`src/rtl/mem_arb_pkg.sv`:
```
// Shared types and constants for the main-memory port arbiter.
// Holds the FSM state encoding, requester indices, default line size
// and the line-offset helper used to form beat addresses.
package mem_arb_pkg;

    typedef enum logic [1:0] {
        IDLE    = 2'd0,
        SERVE_I = 2'd1,
        SERVE_D = 2'd2,
        DONE    = 2'd3
    } arb_state_t;

    localparam logic REQ_I = 1'b0;
    localparam logic REQ_D = 1'b1;

    localparam int LINE_WORDS_DEF = 32'sd8;

    // Number of byte-address bits below the line number.
    function automatic int line_off_w(input int line_words);
        return $clog2(line_words) + 32'sd2;
    endfunction

endpackage

```
`src/rtl/mem_port_arbiter_line_beat_counter.sv`:
```
// Beat counter for one line burst: clears at grant, steps on each accepted
// beat and saturates at the last beat so it never wraps.
module line_beat_counter
    import mem_arb_pkg::*;
#(
    parameter int LINE_WORDS = LINE_WORDS_DEF
) (
    input  logic                          clk,
    input  logic                          rst,
    input  logic                          clr,
    input  logic                          inc,
    output logic [$clog2(LINE_WORDS)-1:0] beat,
    output logic                          last
);

    localparam int BEAT_W = $clog2(LINE_WORDS);
    localparam logic [BEAT_W-1:0] BEAT_MAX = BEAT_W'(LINE_WORDS - 1);

    assign last = (beat == BEAT_MAX);

    // Beat register: clear has priority, increment saturates at the last beat.
    always_ff @(posedge clk) begin
        if (rst) begin
            beat <= '0;
        end else if (clr) begin
            beat <= '0;
        end else if (inc && !last) begin
            beat <= beat + {{(BEAT_W-1){1'b0}}, 1'b1};
        end else begin
            beat <= beat;
        end
    end

endmodule

```
`src/rtl/mem_port_arbiter.sv`:
```
// Two-requester arbiter sharing the main-memory port between icache and
// dcache. Grants one requester, latches its line address and op, and runs a
// LINE_WORDS-beat burst, returning per-beat valids and a done pulse.
// Optional macro ARB_ROUND_ROBIN_EN: alternate ties between requesters;
// without it the dcache always wins a tie.
module mem_port_arbiter
    import mem_arb_pkg::*;
#(
    parameter int ADDR_W     = 32,
    parameter int DATA_W     = 32,
    parameter int LINE_WORDS = LINE_WORDS_DEF
) (
    input  logic                          clk,
    input  logic                          rst,
    input  logic                          i_read,
    input  logic [ADDR_W-1:0]             i_addr,
    output logic                          i_rvalid,
    output logic                          i_done,
    input  logic                          d_read,
    input  logic                          d_write,
    input  logic [ADDR_W-1:0]             d_addr,
    input  logic [DATA_W-1:0]             d_wdata,
    output logic                          d_rvalid,
    output logic                          d_done,
    output logic [DATA_W-1:0]             rdata,
    output logic [$clog2(LINE_WORDS)-1:0] beat_idx,
    output logic [1:0]                    grant,
    output logic                          mem_read,
    output logic                          mem_write,
    output logic [ADDR_W-1:0]             mem_addr,
    output logic [DATA_W-1:0]             mem_wdata,
    input  logic [DATA_W-1:0]             mem_rdata,
    input  logic                          mem_ack
);

    localparam int BEAT_W = $clog2(LINE_WORDS);
    localparam int OFF    = line_off_w(LINE_WORDS);
    localparam int LINE_W = ADDR_W - OFF;

    arb_state_t        state_r, state_nxt_s;
    logic [LINE_W-1:0] line_r, line_nxt_s;
    logic              wr_r, wr_nxt_s;
    logic              sel_d_r, sel_d_nxt_s;
    logic              d_req_s, any_req_s, pick_d_s;
    logic              serving_s, beat_clr_s, beat_inc_s, beat_last_s;
    logic [BEAT_W-1:0] beat_s;
    logic [ADDR_W-1:0] beat_addr_s;

    assign d_req_s   = d_read | d_write;
    assign any_req_s = i_read | d_req_s;
    assign serving_s = (state_r == SERVE_I) || (state_r == SERVE_D);

`ifdef ARB_ROUND_ROBIN_EN
    logic last_grant_r;

    // Remember who was granted last so a tie goes to the other requester.
    always_ff @(posedge clk) begin
        if (rst) begin
            last_grant_r <= REQ_I;
        end else if ((state_r == IDLE) && any_req_s) begin
            last_grant_r <= pick_d_s ? REQ_D : REQ_I;
        end else begin
            last_grant_r <= last_grant_r;
        end
    end

    assign pick_d_s = d_req_s && (!i_read || (last_grant_r == REQ_I));
`else
    assign pick_d_s = d_req_s;
`endif

    line_beat_counter #(.LINE_WORDS(LINE_WORDS)) u_beat (
        .clk  (clk),
        .rst  (rst),
        .clr  (beat_clr_s),
        .inc  (beat_inc_s),
        .beat (beat_s),
        .last (beat_last_s)
    );

    assign beat_inc_s  = serving_s && mem_ack;
    assign beat_addr_s = {line_r, beat_s, 2'b00};
    assign beat_idx    = beat_s;
    assign rdata       = mem_rdata;

    // Next-state logic: arbitrate in IDLE, count beats while serving.
    always_comb begin
        state_nxt_s = state_r;
        line_nxt_s  = line_r;
        wr_nxt_s    = wr_r;
        sel_d_nxt_s = sel_d_r;
        beat_clr_s  = 1'b0;
        case (state_r)
            IDLE: begin
                if (any_req_s) begin
                    beat_clr_s  = 1'b1;
                    sel_d_nxt_s = pick_d_s;
                    if (pick_d_s) begin
                        state_nxt_s = SERVE_D;
                        line_nxt_s  = d_addr[ADDR_W-1:OFF];
                        wr_nxt_s    = d_write;
                    end else begin
                        state_nxt_s = SERVE_I;
                        line_nxt_s  = i_addr[ADDR_W-1:OFF];
                        wr_nxt_s    = 1'b0;
                    end
                end else begin
                    state_nxt_s = IDLE;
                end
            end
            SERVE_I, SERVE_D: begin
                if (mem_ack && beat_last_s) begin
                    state_nxt_s = DONE;
                end else begin
                    state_nxt_s = state_r;
                end
            end
            DONE:    state_nxt_s = IDLE;
            default: state_nxt_s = IDLE;
        endcase
    end

    // State, latched line address, op and served requester.
    always_ff @(posedge clk) begin
        if (rst) begin
            state_r <= IDLE;
            line_r  <= '0;
            wr_r    <= 1'b0;
            sel_d_r <= 1'b0;
        end else begin
            state_r <= state_nxt_s;
            line_r  <= line_nxt_s;
            wr_r    <= wr_nxt_s;
            sel_d_r <= sel_d_nxt_s;
        end
    end

    // Output decode: strobes and grant from state, valids straight from ack.
    always_comb begin
        grant     = 2'b00;
        mem_read  = 1'b0;
        mem_write = 1'b0;
        mem_addr  = '0;
        mem_wdata = '0;
        i_rvalid  = 1'b0;
        d_rvalid  = 1'b0;
        i_done    = 1'b0;
        d_done    = 1'b0;
        case (state_r)
            SERVE_I: begin
                grant[REQ_I] = 1'b1;
                mem_read     = 1'b1;
                mem_addr     = beat_addr_s;
                i_rvalid     = mem_ack;
            end
            SERVE_D: begin
                grant[REQ_D] = 1'b1;
                mem_read     = !wr_r;
                mem_write    = wr_r;
                mem_addr     = beat_addr_s;
                d_rvalid     = mem_ack;
                if (wr_r) begin
                    mem_wdata = d_wdata;
                end else begin
                    mem_wdata = '0;
                end
            end
            DONE: begin
                if (sel_d_r) begin
                    d_done = 1'b1;
                end else begin
                    i_done = 1'b1;
                end
            end
            IDLE:    grant = 2'b00;
            default: grant = 2'b00;
        endcase
    end

endmodule

```
`config.mk`:
```
export PLATFORM = ihp-sg13g2
export DESIGN_NAME = mem_port_arbiter
export DESIGN_NICKNAME = d
export VERILOG_FILES = /design/src/rtl/mem_arb_pkg.sv /design/src/rtl/mem_port_arbiter_line_beat_counter.sv /design/src/rtl/mem_port_arbiter.sv
export SDC_FILE = /design/constraint.sdc
export NUM_CORES = 1
export LEC_CHECK = 0
export BUFFER_PORTS_ARGS = -buffer_cell sg13g2_buf_4
export CORE_UTILIZATION = 40
export CTS_CLUSTER_SIZE = 8
export DETAILED_ROUTE_END_ITERATION = 7
export HOLD_SLACK_MARGIN = 0.12
export PLACE_DENSITY = 0.82
export SYNTH_ARGS = -nofsm -noshare
export SYNTH_HDL_FRONTEND = slang
export SYNTH_SLANG_ARGS = --single-unit
```
`constraint.sdc`:
```
create_clock -name clk -period 1.23 [get_ports clk]
set_clock_uncertainty 0.15 [all_clocks]
set_input_delay 0.0615 -clock clk [delete_from_list [all_inputs] [get_ports clk]]
set_output_delay 0.0615 -clock clk [all_outputs]
set_load 0.005 [all_outputs]
```
# Word level (Yosys, flattened, before mapping)

Index checks and enable logic that the tools add are counted.

Bitwise gates (word level): 2
Multiplexer cells: 21
Reductions and logical operators: 10
$add $sub $neg: 1
Equality and inequality tests: 5

Operator list:

| kind                | count |
|---|---|
| $mux 32             | 3 |
| $mux 27             | 1 |
| $mux 1              | 12 |
| $mux 2              | 3 |
| $pmux 2 s3          | 1 |
| $eq 2x2->1 const B  | 2 |
| $reduce_or 2->1     | 2 |
| $add 3x1->3 const B | 1 |
| $eq 3x3->1 const B  | 1 |
| $logic_and 1x1->1   | 3 |
| $eq 2x1->1 const B  | 1 |
| $logic_not 1->1     | 2 |
| $logic_not 2->1     | 1 |
| $ne 2x1->1 const B  | 1 |
| $or 1x1->1          | 2 |
| $pmux 1 s2          | 1 |
| $reduce_and 2->1    | 1 |
| $logic_or 1x1->1    | 1 |

Input port bits: 134
Word-level logic and storage cells: 44
Output and inout port bits: 107
Flip-flop bits (word level): 34

# Longest topological paths before layout

Gate-level depths: netlist of run 1.

Depth in word-level cells: 5
Mapped depth: 7
Depth with buffers taken out: 4

# Hierarchy

Synthesis of run 1 repeated with hierarchy kept, for this count alone.

Cell total of the unflattened synthesis: 302
Area, all modules: 4189.4 µm²

Modules (own cells, without submodules):

| module            | times used | sequential area each (µm²) | cells each | area an instance (µm²) |
|---|---|---|---|---|
| mem_port_arbiter  | 1          | 1518.7                     | 286        | 3915.4 |
| line_beat_counter | 1          | 147.0                      | 16         | 274.0 |

# Worst setup path before layout of run 1

OpenSTA, ideal clock, no wires.

Kind: reg2reg
From: reg state_r[0]
To: reg u_beat.beat[1]
Clock period less this slack: 1.091 ns
Path slack: 0.139 ns
Library setup time: 0.130 ns
Data required time: 0.950 ns
Data arrival time: 0.811 ns
Buffers on the path: 0
Stages on the path, launching flop included: 5
Path through: dfrbpq_1 xor2_1 nor2b_1 mux2_1 nor3_1

Word-level cells in the longest chain between the ends: 4
Elaborated cells between the ends (all ways): 8
Those cells by class: 2 x eq/ne; 1 x mux; 5 x reduce/logical

RTL lines:

| what                                     | RTL line                                 | RTL |
|---|---|---|
| start, declared                          | mem_port_arbiter.sv:40                   | `arb_state_t state_r, state_nxt_s;` |
| start signal, assigned                   | mem_port_arbiter.sv:131                  | `state_r <= state_nxt_s;` |
| $eq 2x1->1 or $eq 2x2->1 (tied branches) | mem_port_arbiter.sv:51                   | `assign serving_s = (state_r == SERVE_I) \|\| (state_r == SERVE_D);` |
| $logic_or 1x1->1                         | mem_port_arbiter.sv:51                   |  |
| $logic_and 1x1->1                        | mem_port_arbiter.sv:81                   | `assign beat_inc_s = serving_s && mem_ack;` |
| $logic_and 1x1->1                        | mem_port_arbiter_line_beat_counter.sv:27 | `end else if (inc && !last) begin` |
| end signal, assigned                     | mem_port_arbiter_line_beat_counter.sv:28 | `beat <= beat + {{(BEAT_W-1){1'b0}}, 1'b1};` |
| end signal, assigned                     | mem_port_arbiter_line_beat_counter.sv:30 | `beat <= beat;` |
| end, declared                            | mem_port_arbiter_line_beat_counter.sv:12 | `output logic [$clog2(LINE_WORDS)-1:0] beat,` |

Several ways; a longest one is shown, not always the timed one.
A chain may end at the register's enable or synchronous reset.

# Worst setup path in the final report of run 1

From: reg state_r[1]
To: reg line_r[11]

Word-level cells in the longest chain between the ends: 2

RTL lines:

| what                              | RTL line                | RTL |
|---|---|---|
| $logic_not 2->1                   | mem_port_arbiter.sv:93  | `case (state_r)` |
| $reduce_and 2->1 (no source line) | --                      |  |
| end signal, assigned              | mem_port_arbiter.sv:132 | `line_r <= line_nxt_s;` |
| end, declared                     | mem_port_arbiter.sv:41  | `logic [LINE_W-1:0] line_r, line_nxt_s;` |

Every way passes these cells.

==> results.sh, run 1 <==
export IMPL_dominantRegCellSynth="dfrbpq_1"
export IMPL_crit_top_cell="nor2_1"
export IMPL_numCtsBuffers=9
export IMPL_gp_congestion=0.610
export IMPL_status="complete, but fails checks"
export IMPL_die_h_um=138
export IMPL_cts_tree="built"
export IMPL_netlist_top_cells_count="and2_1 (65), nor2_1 (59), buf_1 (45)"
export IMPL_n_tap_cell=0
export IMPL_grt_pass1_wl_mm=25.5
export IMPL_critical_path_class="flop to flop"
export IMPL_synth_xor_area_share_pct=0.345
export IMPL_antenna_left=0
export IMPL_clock_fmax_mhz=769
export IMPL_cp_required_ns=1.16
export IMPL_synth_top_area_cell="dfrbpq_1"
export IMPL_grt_ovfl_total=0
export IMPL_start_util_pct=41.9
export IMPL_wl_per_cell_um=33.9
export IMPL_maxSlewHeadroom_pct=92.5
export IMPL_syn_avg_cell_area_um2=13.9
export IMPL_io_buffers=164
export IMPL_rsz0062_at_grt="yes"
export IMPL_cts_clk_slew_worst_paths_ns=0.04
export IMPL_pre_cts_slack_ns=-0.407
export IMPL_io_pin_count=241
export IMPL_fp_row_count=26
export IMPL_core_um2=10000
export IMPL_die_x_um=138
export IMPL_synthTopCellsByArea="dfrbpq_1 (40%), and2_1 (14%), mux2_1 (12%), nor2_1 (10%), buf_1 (7.8%)"
export IMPL_drt_wl_total_mm=20.3
export IMPL_ctsRootBufferMaster="buf_4"
export IMPL_grt_total_usage_pct=12.4
export IMPL_synth_cell_types=27
export IMPL_worstPathMaxFanout=6
export IMPL_dieArea_um2=18900
export IMPL_path_buf_inv=2
export IMPL_final_nets=731
export IMPL_cp_top_family="simple AND/OR/NAND/NOR gates"
export IMPL_arrival_ns=1.23
export IMPL_cts_num_sinks=34
export IMPL_clk_latency_ns=0.22
export IMPL_grt_pass1_vias=3057
export IMPL_cp_cell_sequence="nor2_1 > nor2b_2 > buf_2 > buf_1 > nor2_1 > nor3_1"
export IMPL_endpoint_kind="flop"
export IMPL_vdd_drop_max_uv=5070
export IMPL_finalSetupViolations=68
export IMPL_start_kind="flop"
export IMPL_synthSimpleGateAreaFrac_pct=34.1
export IMPL_antenna_found_initial=0
export IMPL_first_pass_iters=5
export IMPL_synth_comb_area_leader="simple AND/OR/NAND/NOR gates"
export IMPL_synthMuxAreaShare_pct=12.1
export IMPL_synth_seq_cells=34
export IMPL_num_vias=3405
export IMPL_clk_path_buf_depth=2
export IMPL_synth_yosys_seq_area_share_pct=39.6
export IMPL_viasPerCell=5.67
export IMPL_power_density_nw_per_um2=384
export IMPL_drv_cap=0
export IMPL_dpl_hpwl_mm=11.1
export IMPL_placed_area_um2=6700
export IMPL_min_period_ns=1.30
export IMPL_slowest_stage="dfrbpq_2"
export IMPL_slew_violations=0
export IMPL_syn_cell_area_um2=4210
export IMPL_drive_above_1_share_pct=37.4
export IMPL_setup_ws_ns=-0.0708
export IMPL_hold_class="flop to flop"
export IMPL_htreeDepth=3
export IMPL_drc=0
export IMPL_cpPeakStageDelay_ns=0.22
export IMPL_fin_util_pct=90.7
export IMPL_syn_to_final_growth_pct=116
export IMPL_tightest_slew_ns=0.188
export IMPL_drt_metal2_wl_mm=9.95
export IMPL_syn_instance_count=303
export IMPL_fillers=237
export IMPL_period_share_pct=106
export IMPL_final_area_um2=9110
export IMPL_drv_fanout=0
export IMPL_violations="setup timing"
export IMPL_leakage_uw=0.203
export IMPL_grt_max_degree=9
export IMPL_dr_wl_metal3_mm=8.78
export IMPL_finalHoldViolCount=0
export IMPL_drt_iter0_drc=363
export IMPL_synth_top_area_share_pct=39.6
export IMPL_antennaDiodeCount=0
export IMPL_synth_most_common_cell="and2_1"
export IMPL_synth_compound_area_share_pct=2.41
export IMPL_wl_metal4_mm=1.58
export IMPL_ys_warn_count=1
where the power goes:
part	switching (µW)	internal, µW
logic	450	782
registers	51.4	1640
clock network	291	283
total	793	2700
what timing repair did:
action | 4_1_cts | 5_1_grt
pin swaps | 3 | 25
endpoints found under the hold margin | 66 | 1
resized for setup | 25 | 79
hold buffers | 90 | 1
setup buffers | 7 | 5
endpoints found under the setup margin | 88 | 89
gates cloned | 0 | 0
metrics by stage:
step,total power (µW),cells,hold slack [ns],setup TNS (ns)
2_1_floorplan,2040,337,0.0173,0
3_3_place_gp,2410,483,-0.0270,0
3_5_place_dp,2430,485,-0.0270,-3.97
4_1_cts,3210,596,0.117,-0.0248
5_1_grt,3640,601,0.168,-5.70
6_report,3500,601,0.159,-1.30
sequential cells by signal, indices dropped and copies added (netlist names):
name         count
line_r          27
sel_d_r          1
state_r          2
u_beat.beat      3
wr_r             1
final timing paths:
kind | from | end | slack, ns | depth (start not counted)
worst max register to register | state_r[1]$_SDFFE_PP0P_ | line_r[11]$_SDFFE_PP0P_ | -0.07 | 6
worst max-delay path | state_r[1]$_SDFFE_PP0P_ | line_r[11]$_SDFFE_PP0P_ | -0.07 | 6
worst min register to register | line_r[15]$_SDFFE_PP0P_ | line_r[15]$_SDFFE_PP0P_ | 0.16 | 2
worst min-delay path | line_r[15]$_SDFFE_PP0P_ | line_r[15]$_SDFFE_PP0P_ | 0.16 | 2
cell type report:
type | instances | area, µm² | share of cell area [%]
Inverter | 5 | 34.5 | 0.378
Sequential cell | 34 | 1670 | 18.3
Tie cell | 36 | 261 | 2.87
Clock inverter | 6 | 32.7 | 0.358
Multi-Input combinational cell | 208 | 2100 | 23.0
Timing Repair Buffer | 303 | 4890 | 53.7
Clock buffer | 9 | 131 | 1.43
cell families (layout without fill, tap and decap cells):
group                  count (synthesis)  after routing
AND/OR/NAND/NOR                      169            169
buffers and inverters                 59            323
flip-flops                            34             34
multiplexers                          28             28
AO/OA/AOI/OAI                         10             10
other                                  2             36
XOR/XNOR                               1              1
worst min-delay path, cell delays in order, from the launching register on:
cell      delay [ns]
dfrbpq_1        0.18
nor2_1          0.06
nor3_1          0.04
layer usage:
metal / vias to the layer above / track usage [%] / part of all wire [%]
Metal5: - / 0 / 0.16
Metal4: 2 / 0.244 / 7.8
Metal3: 233 / 18.6 / 43
Metal2: 1636 / 32.6 / 49
Metal1: 1534 / - / -
layout by cell type (no fill, tap or decap), types with 4 or more instances in the layout:
cell	instances
buf_1	17
buf_8	38
nor2_1	59
inv_1	9
tiehi	34
dfrbpq_1	32
dlygate4sd3_1	91
nor3_1	31
buf_2	9
mux2_1	28
and2_1	51
nand2_1	4
buf_16	5
and2_2	14
a21oi_1	4
buf_4	152
(Power assumes the default switching activity.)
==> run 2: changes to the inputs <==
Settings changed: CORE_MARGIN set to 18, GPL_TIMING_DRIVEN set to 0.
==> results.sh, run 2 <==
export IMPL_ys_warn_count=1
export IMPL_clk_path_buf_depth=2
export IMPL_syn_cell_area_um2=4210
export IMPL_status="stopped before the end"
export IMPL_syn_avg_cell_area_um2=13.9
export IMPL_synth_most_common_cell="and2_1"
export IMPL_flow_stopped_at="global routing"
export IMPL_numCtsBuffers=9
export IMPL_synth_seq_cells=34
export IMPL_grt_max_degree=9
export IMPL_synth_top_area_share_pct=39.6
export IMPL_gp_congestion=0.658
export IMPL_synth_top_area_cell="dfrbpq_1"
export IMPL_antenna_found_initial=0
export IMPL_start_util_pct=41.9
export IMPL_ctsRootBufferMaster="buf_4"
export IMPL_first_error="[ERROR DPL-0033] detailed placement checks failed during check placement."
export IMPL_syn_instance_count=303
export IMPL_dpl_hpwl_mm=13.4
export IMPL_worst_ep_kind="output port"
export IMPL_dominantRegCellSynth="dfrbpq_1"
export IMPL_cts_num_sinks=34
export IMPL_grt_worst_endpoint="mem_wdata[25]"
export IMPL_synthTopCellsByArea="dfrbpq_1 (40%), and2_1 (14%), mux2_1 (12%), nor2_1 (10%), buf_1 (7.8%)"
export IMPL_io_buffers=195
export IMPL_die_h_um=139
export IMPL_synth_cell_types=27
export IMPL_fp_row_count=26
export IMPL_die_x_um=139
export IMPL_synth_yosys_seq_area_share_pct=39.6
export IMPL_io_pin_count=241
export IMPL_htreeDepth=3
export IMPL_netlist_top_cells_count="and2_1 (65), nor2_1 (59), buf_1 (45)"
## run 2: cell counts after synthesis
Identical to the previous run, type by type.
## run 2: per-stage QoR
stage          util (%)  setup WS (ns)  cell area (µm²)  hold WS [ns]  cells
2_1_floorplan         -          0.139             4460        0.0173    337
3_3_place_gp       72.5         0.0302             7290        0.0940    532
4_1_cts            92.7        -0.0364             9320        0.0591    669
3_5_place_dp       73.8         -0.345             7420        0.0948    550
## run 2: timing repair
action | CTS
pin swaps | 18
gates resized for setup | 38
endpoints found under the setup margin | 91
hold endpoints to repair | 66
hold buffers | 92
setup buffers | 14
## run 2: cell families after synthesis
family	Yosys count	share of synthesized area (%)
and+or+nand+nor	169	34.1
buffers and inverters	59	11.2
DFF	34	39.6
muxes	28	12.1
AOI/OAI and AO/OA	10	2.41
other	2	0.345
xor gates and xnor gates	1	0.345
==> run 3: changes to the inputs <==
Settings changed: CTS_CLUSTER_SIZE 8 to not set, HOLD_SLACK_MARGIN 0.12 to not set, PLACE_DENSITY 0.82 to not set, PLACE_DENSITY_LB_ADDON set to 0.15.
==> results.sh, run 3 (synthesis results as in run 1) <==
export IMPL_power_uw=3450
export IMPL_endpoint_kind="flop"
export IMPL_dieArea_um2=19200
export IMPL_hold_class="primary input to flop"
export IMPL_min_period_ns=1.34
export IMPL_finalHoldViolCount=0
export IMPL_cts_num_sinks=34
export IMPL_die_h_um=139
export IMPL_critical_path_class="flop to flop"
export IMPL_p_int_uw=2660
export IMPL_fin_cells=644
export IMPL_maxSlewHeadroom_pct=90.9
export IMPL_ctsRootBufferMaster="buf_4"
export IMPL_grt_ovfl_total=0
export IMPL_setup_ws_ns=-0.110
export IMPL_core_um2=10000
export IMPL_largest_reg_flops=27
export IMPL_top_register="line_r"
export IMPL_gp_congestion=0.638
export IMPL_drt_iter0_drc=314
export IMPL_dpl_cell_count=550
export IMPL_cts_clk_slew_worst_paths_ns=0.05
export IMPL_period_share_pct=109
export IMPL_drv_cap=0
export IMPL_antenna_found_initial=0
export IMPL_layout_common_cells="buf_4 (190), and2_1 (60), dlygate4sd3_1 (58)"
export IMPL_rsz0062_at_grt="yes"
export IMPL_slew_violations=0
export IMPL_setup_tns_ns=-4.30
export IMPL_final_nets=774
export IMPL_p_sw_share_pct=22.9
export IMPL_fillers=264
export IMPL_multi_input_area_um2=2130
export IMPL_violations="setup timing"
export IMPL_drt_wl_total_mm=19.6
export IMPL_clock_fmax_mhz=746
export IMPL_io_buffers=195
export IMPL_start_util_pct=41.9
export IMPL_wl_per_cell_um=30.5
export IMPL_worstPathMaxFanout=8
export IMPL_dpl_hpwl_mm=13.0
export IMPL_cts_tree="built"
export IMPL_drive_above_1_share_pct=40.4
export IMPL_drv_fanout=0
export IMPL_first_pass_iters=4
export IMPL_power_density_nw_per_um2=377
export IMPL_numCtsBuffers=9
export IMPL_leakage_uw=0.188
export IMPL_top_regs="line_r (27), u_beat.beat (3), state_r (2)"
export IMPL_finalSetupViolations=80
export IMPL_p_seq_share_pct=48.9
export IMPL_antenna_left=0
export IMPL_combPwrFrac_pct=34.0
export IMPL_power_switching_uw=790
export IMPL_fp_row_count=26
export IMPL_grt_pass1_wl_mm=25.2
export IMPL_final_area_um2=9140
export IMPL_fin_hold_ws_ns=0.0405
export IMPL_antennaDiodeCount=0
export IMPL_pwr_share_clk_pct=17.0
export IMPL_htreeDepth=3
export IMPL_status="complete, but fails checks"
export IMPL_die_x_um=139
export IMPL_syn_to_final_growth_pct=117
export IMPL_num_vias=3370
export IMPL_drc=0
export IMPL_grt_total_usage_pct=12.1
export IMPL_seqCellArea_um2=1670
export IMPL_grt_max_degree=9
export IMPL_layout_commonest_cell="buf_4"
export IMPL_tightest_slew_ns=0.229
export IMPL_viasPerCell=5.23
export IMPL_clk_latency_ns=0.23
export IMPL_n_tap_cell=0
export IMPL_io_pin_count=241
export IMPL_cp_required_ns=1.16
export IMPL_clk_path_buf_depth=2
export IMPL_grt_pass1_vias=3132
export IMPL_vdd_drop_max_uv=4870
export IMPL_placed_area_um2=7420
export IMPL_arrival_ns=1.27
export IMPL_start_kind="flop"
==> run 3: metal layers <==
layer   vias up  wire (µm)  GRT usage [%]
Metal4        4       1090              0
Metal2     1597      10600           31.9
Metal5        -         38              0
Metal1     1610          -              -
Metal3      159       7960           18.1
==> run 3: path summary, 6_finish.rpt <==
path	slack [ns]	endpoint	cells after the start	start
max reg2reg	-0.11	line_r[13]$_SDFFE_PP0P_	9	state_r[1]$_SDFFE_PP0P_
min	0.04	u_beat.beat[1]$_SDFFE_PP0P_	5	d_read
max	-0.11	line_r[13]$_SDFFE_PP0P_	9	state_r[1]$_SDFFE_PP0P_
min reg2reg	0.16	line_r[26]$_SDFFE_PP0P_	2	line_r[26]$_SDFFE_PP0P_
==> run 3: power by group through the flow <==
stage               clock, µW  sequential (µW)  combinational (µW)
finish                    587             1690                1170
global route              648             1690                1250
CTS                       573             1680                1040
detailed placement          0             1700                 836
global placement            0             1690                 793
floorplan                   0             1680                 360
==> run 3: critical path, cell delays in order (launching register included) <==
cell and delay [ns]:
dfrbpq_2 0.24, buf_1 0.12, nor2_2 0.06, o21ai_1 0.05
buf_4 0.12, buf_8 0.08, buf_8 0.08, buf_4 0.11
nor2_1 0.05, nor3_1 0.14
==> run 3: what timing repair did <==
action                                  in CTS  in global routing
setup buffers                               15                 10
pin swaps                                   17                 20
hold buffers                                56                  2
hold endpoints to repair                    32                  1
gates resized for setup                     39                 45
endpoints found under the setup margin      91                 93
==> run 3: through the flow <==
| stage | setup WS (ns) | utilization, % |
|---|---|---|
| floorplan | 0.139 | - |
| global placement | 0.0392 | 72.5 |
| finish | -0.110 | 90.9 |
| detailed placement | -0.318 | 73.8 |
| CTS | -0.0642 | 87.0 |
| global route | -0.172 | 90.9 |
==> run 3: layout make-up <==
class | count | share of cell area, %
inverters | 5 | 0.357
plain buffers | 54 | 4.96
multi-input cells | 208 | 23.4
tie cells | 36 | 2.86
clock inverters | 6 | 0.357
repair buffers | 292 | 48.4
clock buffers | 9 | 1.43
flip-flops and latches | 34 | 18.3
==> run 4: changes to the inputs <==
Settings changed: CORE_UTILIZATION 40 to 36, RECOVER_POWER set to 50, SYNTH_HIERARCHICAL set to 1.
Clock period 1.23 ns to 1.2 ns, I/O delays scaled along.
==> results.sh, run 4 <==
export IMPL_status="complete, but fails checks"
export IMPL_violations="setup timing"
export IMPL_die_h_um=144
export IMPL_antennaDiodeCount=0
export IMPL_drv_cap=0
export IMPL_dpl_cell_count=550
export IMPL_synth_seq_cells=34
export IMPL_fin_cells=640
export IMPL_dieArea_um2=20700
export IMPL_top_register="line_r"
export IMPL_cts_num_sinks=34
export IMPL_grt_ovfl_total=0
export IMPL_hold_start="mem_rdata[23]"
export IMPL_reg2reg_from="state_r[1]$_SDFFE_PP0P_"
export IMPL_start_kind="flop"
export IMPL_layout_commonest_cell="buf_4"
export IMPL_clk_latency_ns=0.23
export IMPL_arrival_ns=1.08
export IMPL_drive_above_1_share_pct=37.3
export IMPL_maxSlewHeadroom_pct=90.5
export IMPL_antenna_found_initial=0
export IMPL_clk_path_buf_depth=2
export IMPL_core_um2=11400
export IMPL_io_buffers=196
export IMPL_drt_wl_total_mm=16.5
export IMPL_critical_path_class="flop to output pin"
export IMPL_ff2ff_path_depth=9
export IMPL_dpl_hpwl_mm=12.8
export IMPL_synth_most_common_cell="and2_1"
export IMPL_gp_congestion=0.534
export IMPL_numCtsBuffers=9
export IMPL_syn_instance_count=302
export IMPL_vdd_drop_max_uv=3900
export IMPL_grt_total_usage_pct=10.3
export IMPL_ctsRootBufferMaster="buf_4"
export IMPL_die_x_um=144
export IMPL_cp_required_ns=0.99
export IMPL_synth_cell_types=26
export IMPL_grt_pass1_wl_mm=23.5
export IMPL_finalHoldViolCount=0
export IMPL_wl_per_cell_um=25.8
export IMPL_netlist_top_cells_count="and2_1 (65), nor2_1 (59), buf_1 (44)"
export IMPL_period_share_pct=107
export IMPL_fp_row_count=28
export IMPL_clock_fmax_mhz=776
export IMPL_rrSetupSlack_ns=-0.05
export IMPL_final_nets=770
export IMPL_synth_top_area_share_pct=39.8
export IMPL_hold_class="primary input to output pin"
export IMPL_min_period_ns=1.29
export IMPL_min_to="rdata[23]"
export IMPL_drc=0
export IMPL_worstHoldPathCells=2
export IMPL_synthTopCellsByArea="dfrbpq_1 (40%), and2_1 (14%), mux2_1 (12%), nor2_1 (10%), buf_1 (7.6%)"
export IMPL_ys_warn_count=4
export IMPL_drt_iter0_drc=138
export IMPL_power_density_nw_per_um2=379
export IMPL_top_regs="line_r (27), u_beat/beat (3), state_r (2)"
export IMPL_syn_avg_cell_area_um2=13.9
export IMPL_synth_yosys_seq_area_share_pct=39.8
export IMPL_num_vias=2974
export IMPL_cts_clk_slew_worst_paths_ns=0.04
export IMPL_endpoint_kind="output pin"
export IMPL_viasPerCell=4.65
export IMPL_worstPathMaxFanout=8
export IMPL_dominantRegCellSynth="dfrbpq_1"
export IMPL_finalSetupViolations=79
export IMPL_grt_pass1_vias=3184
export IMPL_start_util_pct=36.8
export IMPL_r2r_end="u_beat/beat[2]$_SDFFE_PP0P_"
export IMPL_antenna_left=0
export IMPL_setup_ws_ns=-0.0885
export IMPL_first_pass_iters=4
export IMPL_leakage_uw=0.249
export IMPL_power_uw=3500
export IMPL_syn_to_final_growth_pct=121
export IMPL_htreeDepth=3
export IMPL_drv_fanout=0
export IMPL_n_tap_cell=0
export IMPL_grt_max_degree=9
export IMPL_tightest_slew_ns=0.238
export IMPL_largest_reg_flops=27
export IMPL_layout_common_cells="buf_4 (169), and2_1 (60), dlygate4sd3_1 (58)"
export IMPL_fin_util_pct=81.2
export IMPL_cts_tree="built"
export IMPL_rsz0062_at_grt="yes"
export IMPL_io_pin_count=241
export IMPL_slew_violations=0
export IMPL_synth_top_area_cell="dfrbpq_1"
export IMPL_syn_cell_area_um2=4190
==> run 4: power breakdown <==
part	internal, µW	total (µW)	switching [µW]
Sequential	1680	1720	42.5
Combinational	789	1200	410
Clock	290	578	288
==> run 4: area by class of cell <==
class | instances | area [µm²]
timing repair buffer | 290 | 4470
fill | 425 | 2140
multi-input combinational | 206 | 2120
sequential | 34 | 1670
buffer | 53 | 515
tie | 36 | 261
clock buffer | 9 | 131
inverter | 6 | 43.5
clock inverter | 6 | 32.7
==> run 4: logic make-up after synthesis <==
| logic type | Yosys count | synth area share, % |
|---|---|---|
| buf+inv | 59 | 11.2 |
| simple gates | 170 | 34.6 |
| flops | 34 | 39.8 |
| other cells | 3 | 0.520 |
| mux | 27 | 11.7 |
| compound gates | 9 | 2.21 |
==> run 4: what timing repair did <==
item,4_1_cts,5_1_grt
setup endpoints to repair,92,87
hold buffers,56,2
pin swaps,8,2
hold endpoints to repair,33,1
gates resized for setup,58,27
setup buffers,17,3
==> run 4: worst max path at each step <==
stage / cells past startpoint / slack [ns] / to / start
4_1_cts: 8 / -0.09 / mem_addr[3] / state_r[1]$_SDFFE_PP0P_
6_report: 8 / -0.09 / mem_addr[23] / state_r[1]$_SDFFE_PP0P_
3_5_place_dp: 9 / -0.52 / line_r[19]$_SDFFE_PP0P_ / state_r[1]$_SDFFE_PP0P_
3_3_place_gp: 9 / -0.09 / u_beat/beat[2]$_SDFFE_PP0P_ / state_r[0]$_SDFFE_PP0P_
2_1_floorplan: 9 / 0.02 / u_beat/beat[2]$_SDFFE_PP0P_ / state_r[0]$_SDFFE_PP0P_
5_1_grt: 8 / -0.15 / mem_addr[20] / state_r[1]$_SDFFE_PP0P_
==> run 4: metrics by stage <==
step | worst slack, ns | cell area [µm²] | hold WS (ns) | setup TNS [ns]
final | -0.0885 | 9240 | 0.0921 | -3.23
after global routing | -0.146 | 9240 | 0.103 | -8.52
after CTS | -0.0897 | 9040 | 0.00744 | -2.84
after detailed placement | -0.518 | 7440 | 0.0852 | -12.88
after global placement | -0.0895 | 7310 | 0.0796 | -1.15
after floorplan | 0.0241 | 4460 | -0.0337 | 0
==> run 4: per-layer routing <==
| metal | global-route usage (%) | vias to the layer above | wire length [µm] |
|---|---|---|---|
| Metal1 | - | 1612 | - |
| Metal2 | 27.3 | 1332 | 9330 |
| Metal3 | 15.4 | 30 | 7100 |
| Metal4 | 0 | 0 | 74 |
| Metal5 | 0 | - | 0 |
==> run 4: critical path, stage by stage (launching register included) <==
cell      delay [ns]
dfrbpq_2        0.22
buf_8           0.08
nor2_2          0.03
or2_1           0.11
buf_8           0.09
buf_8           0.08
buf_16          0.07
and2_2          0.09
buf_8           0.07
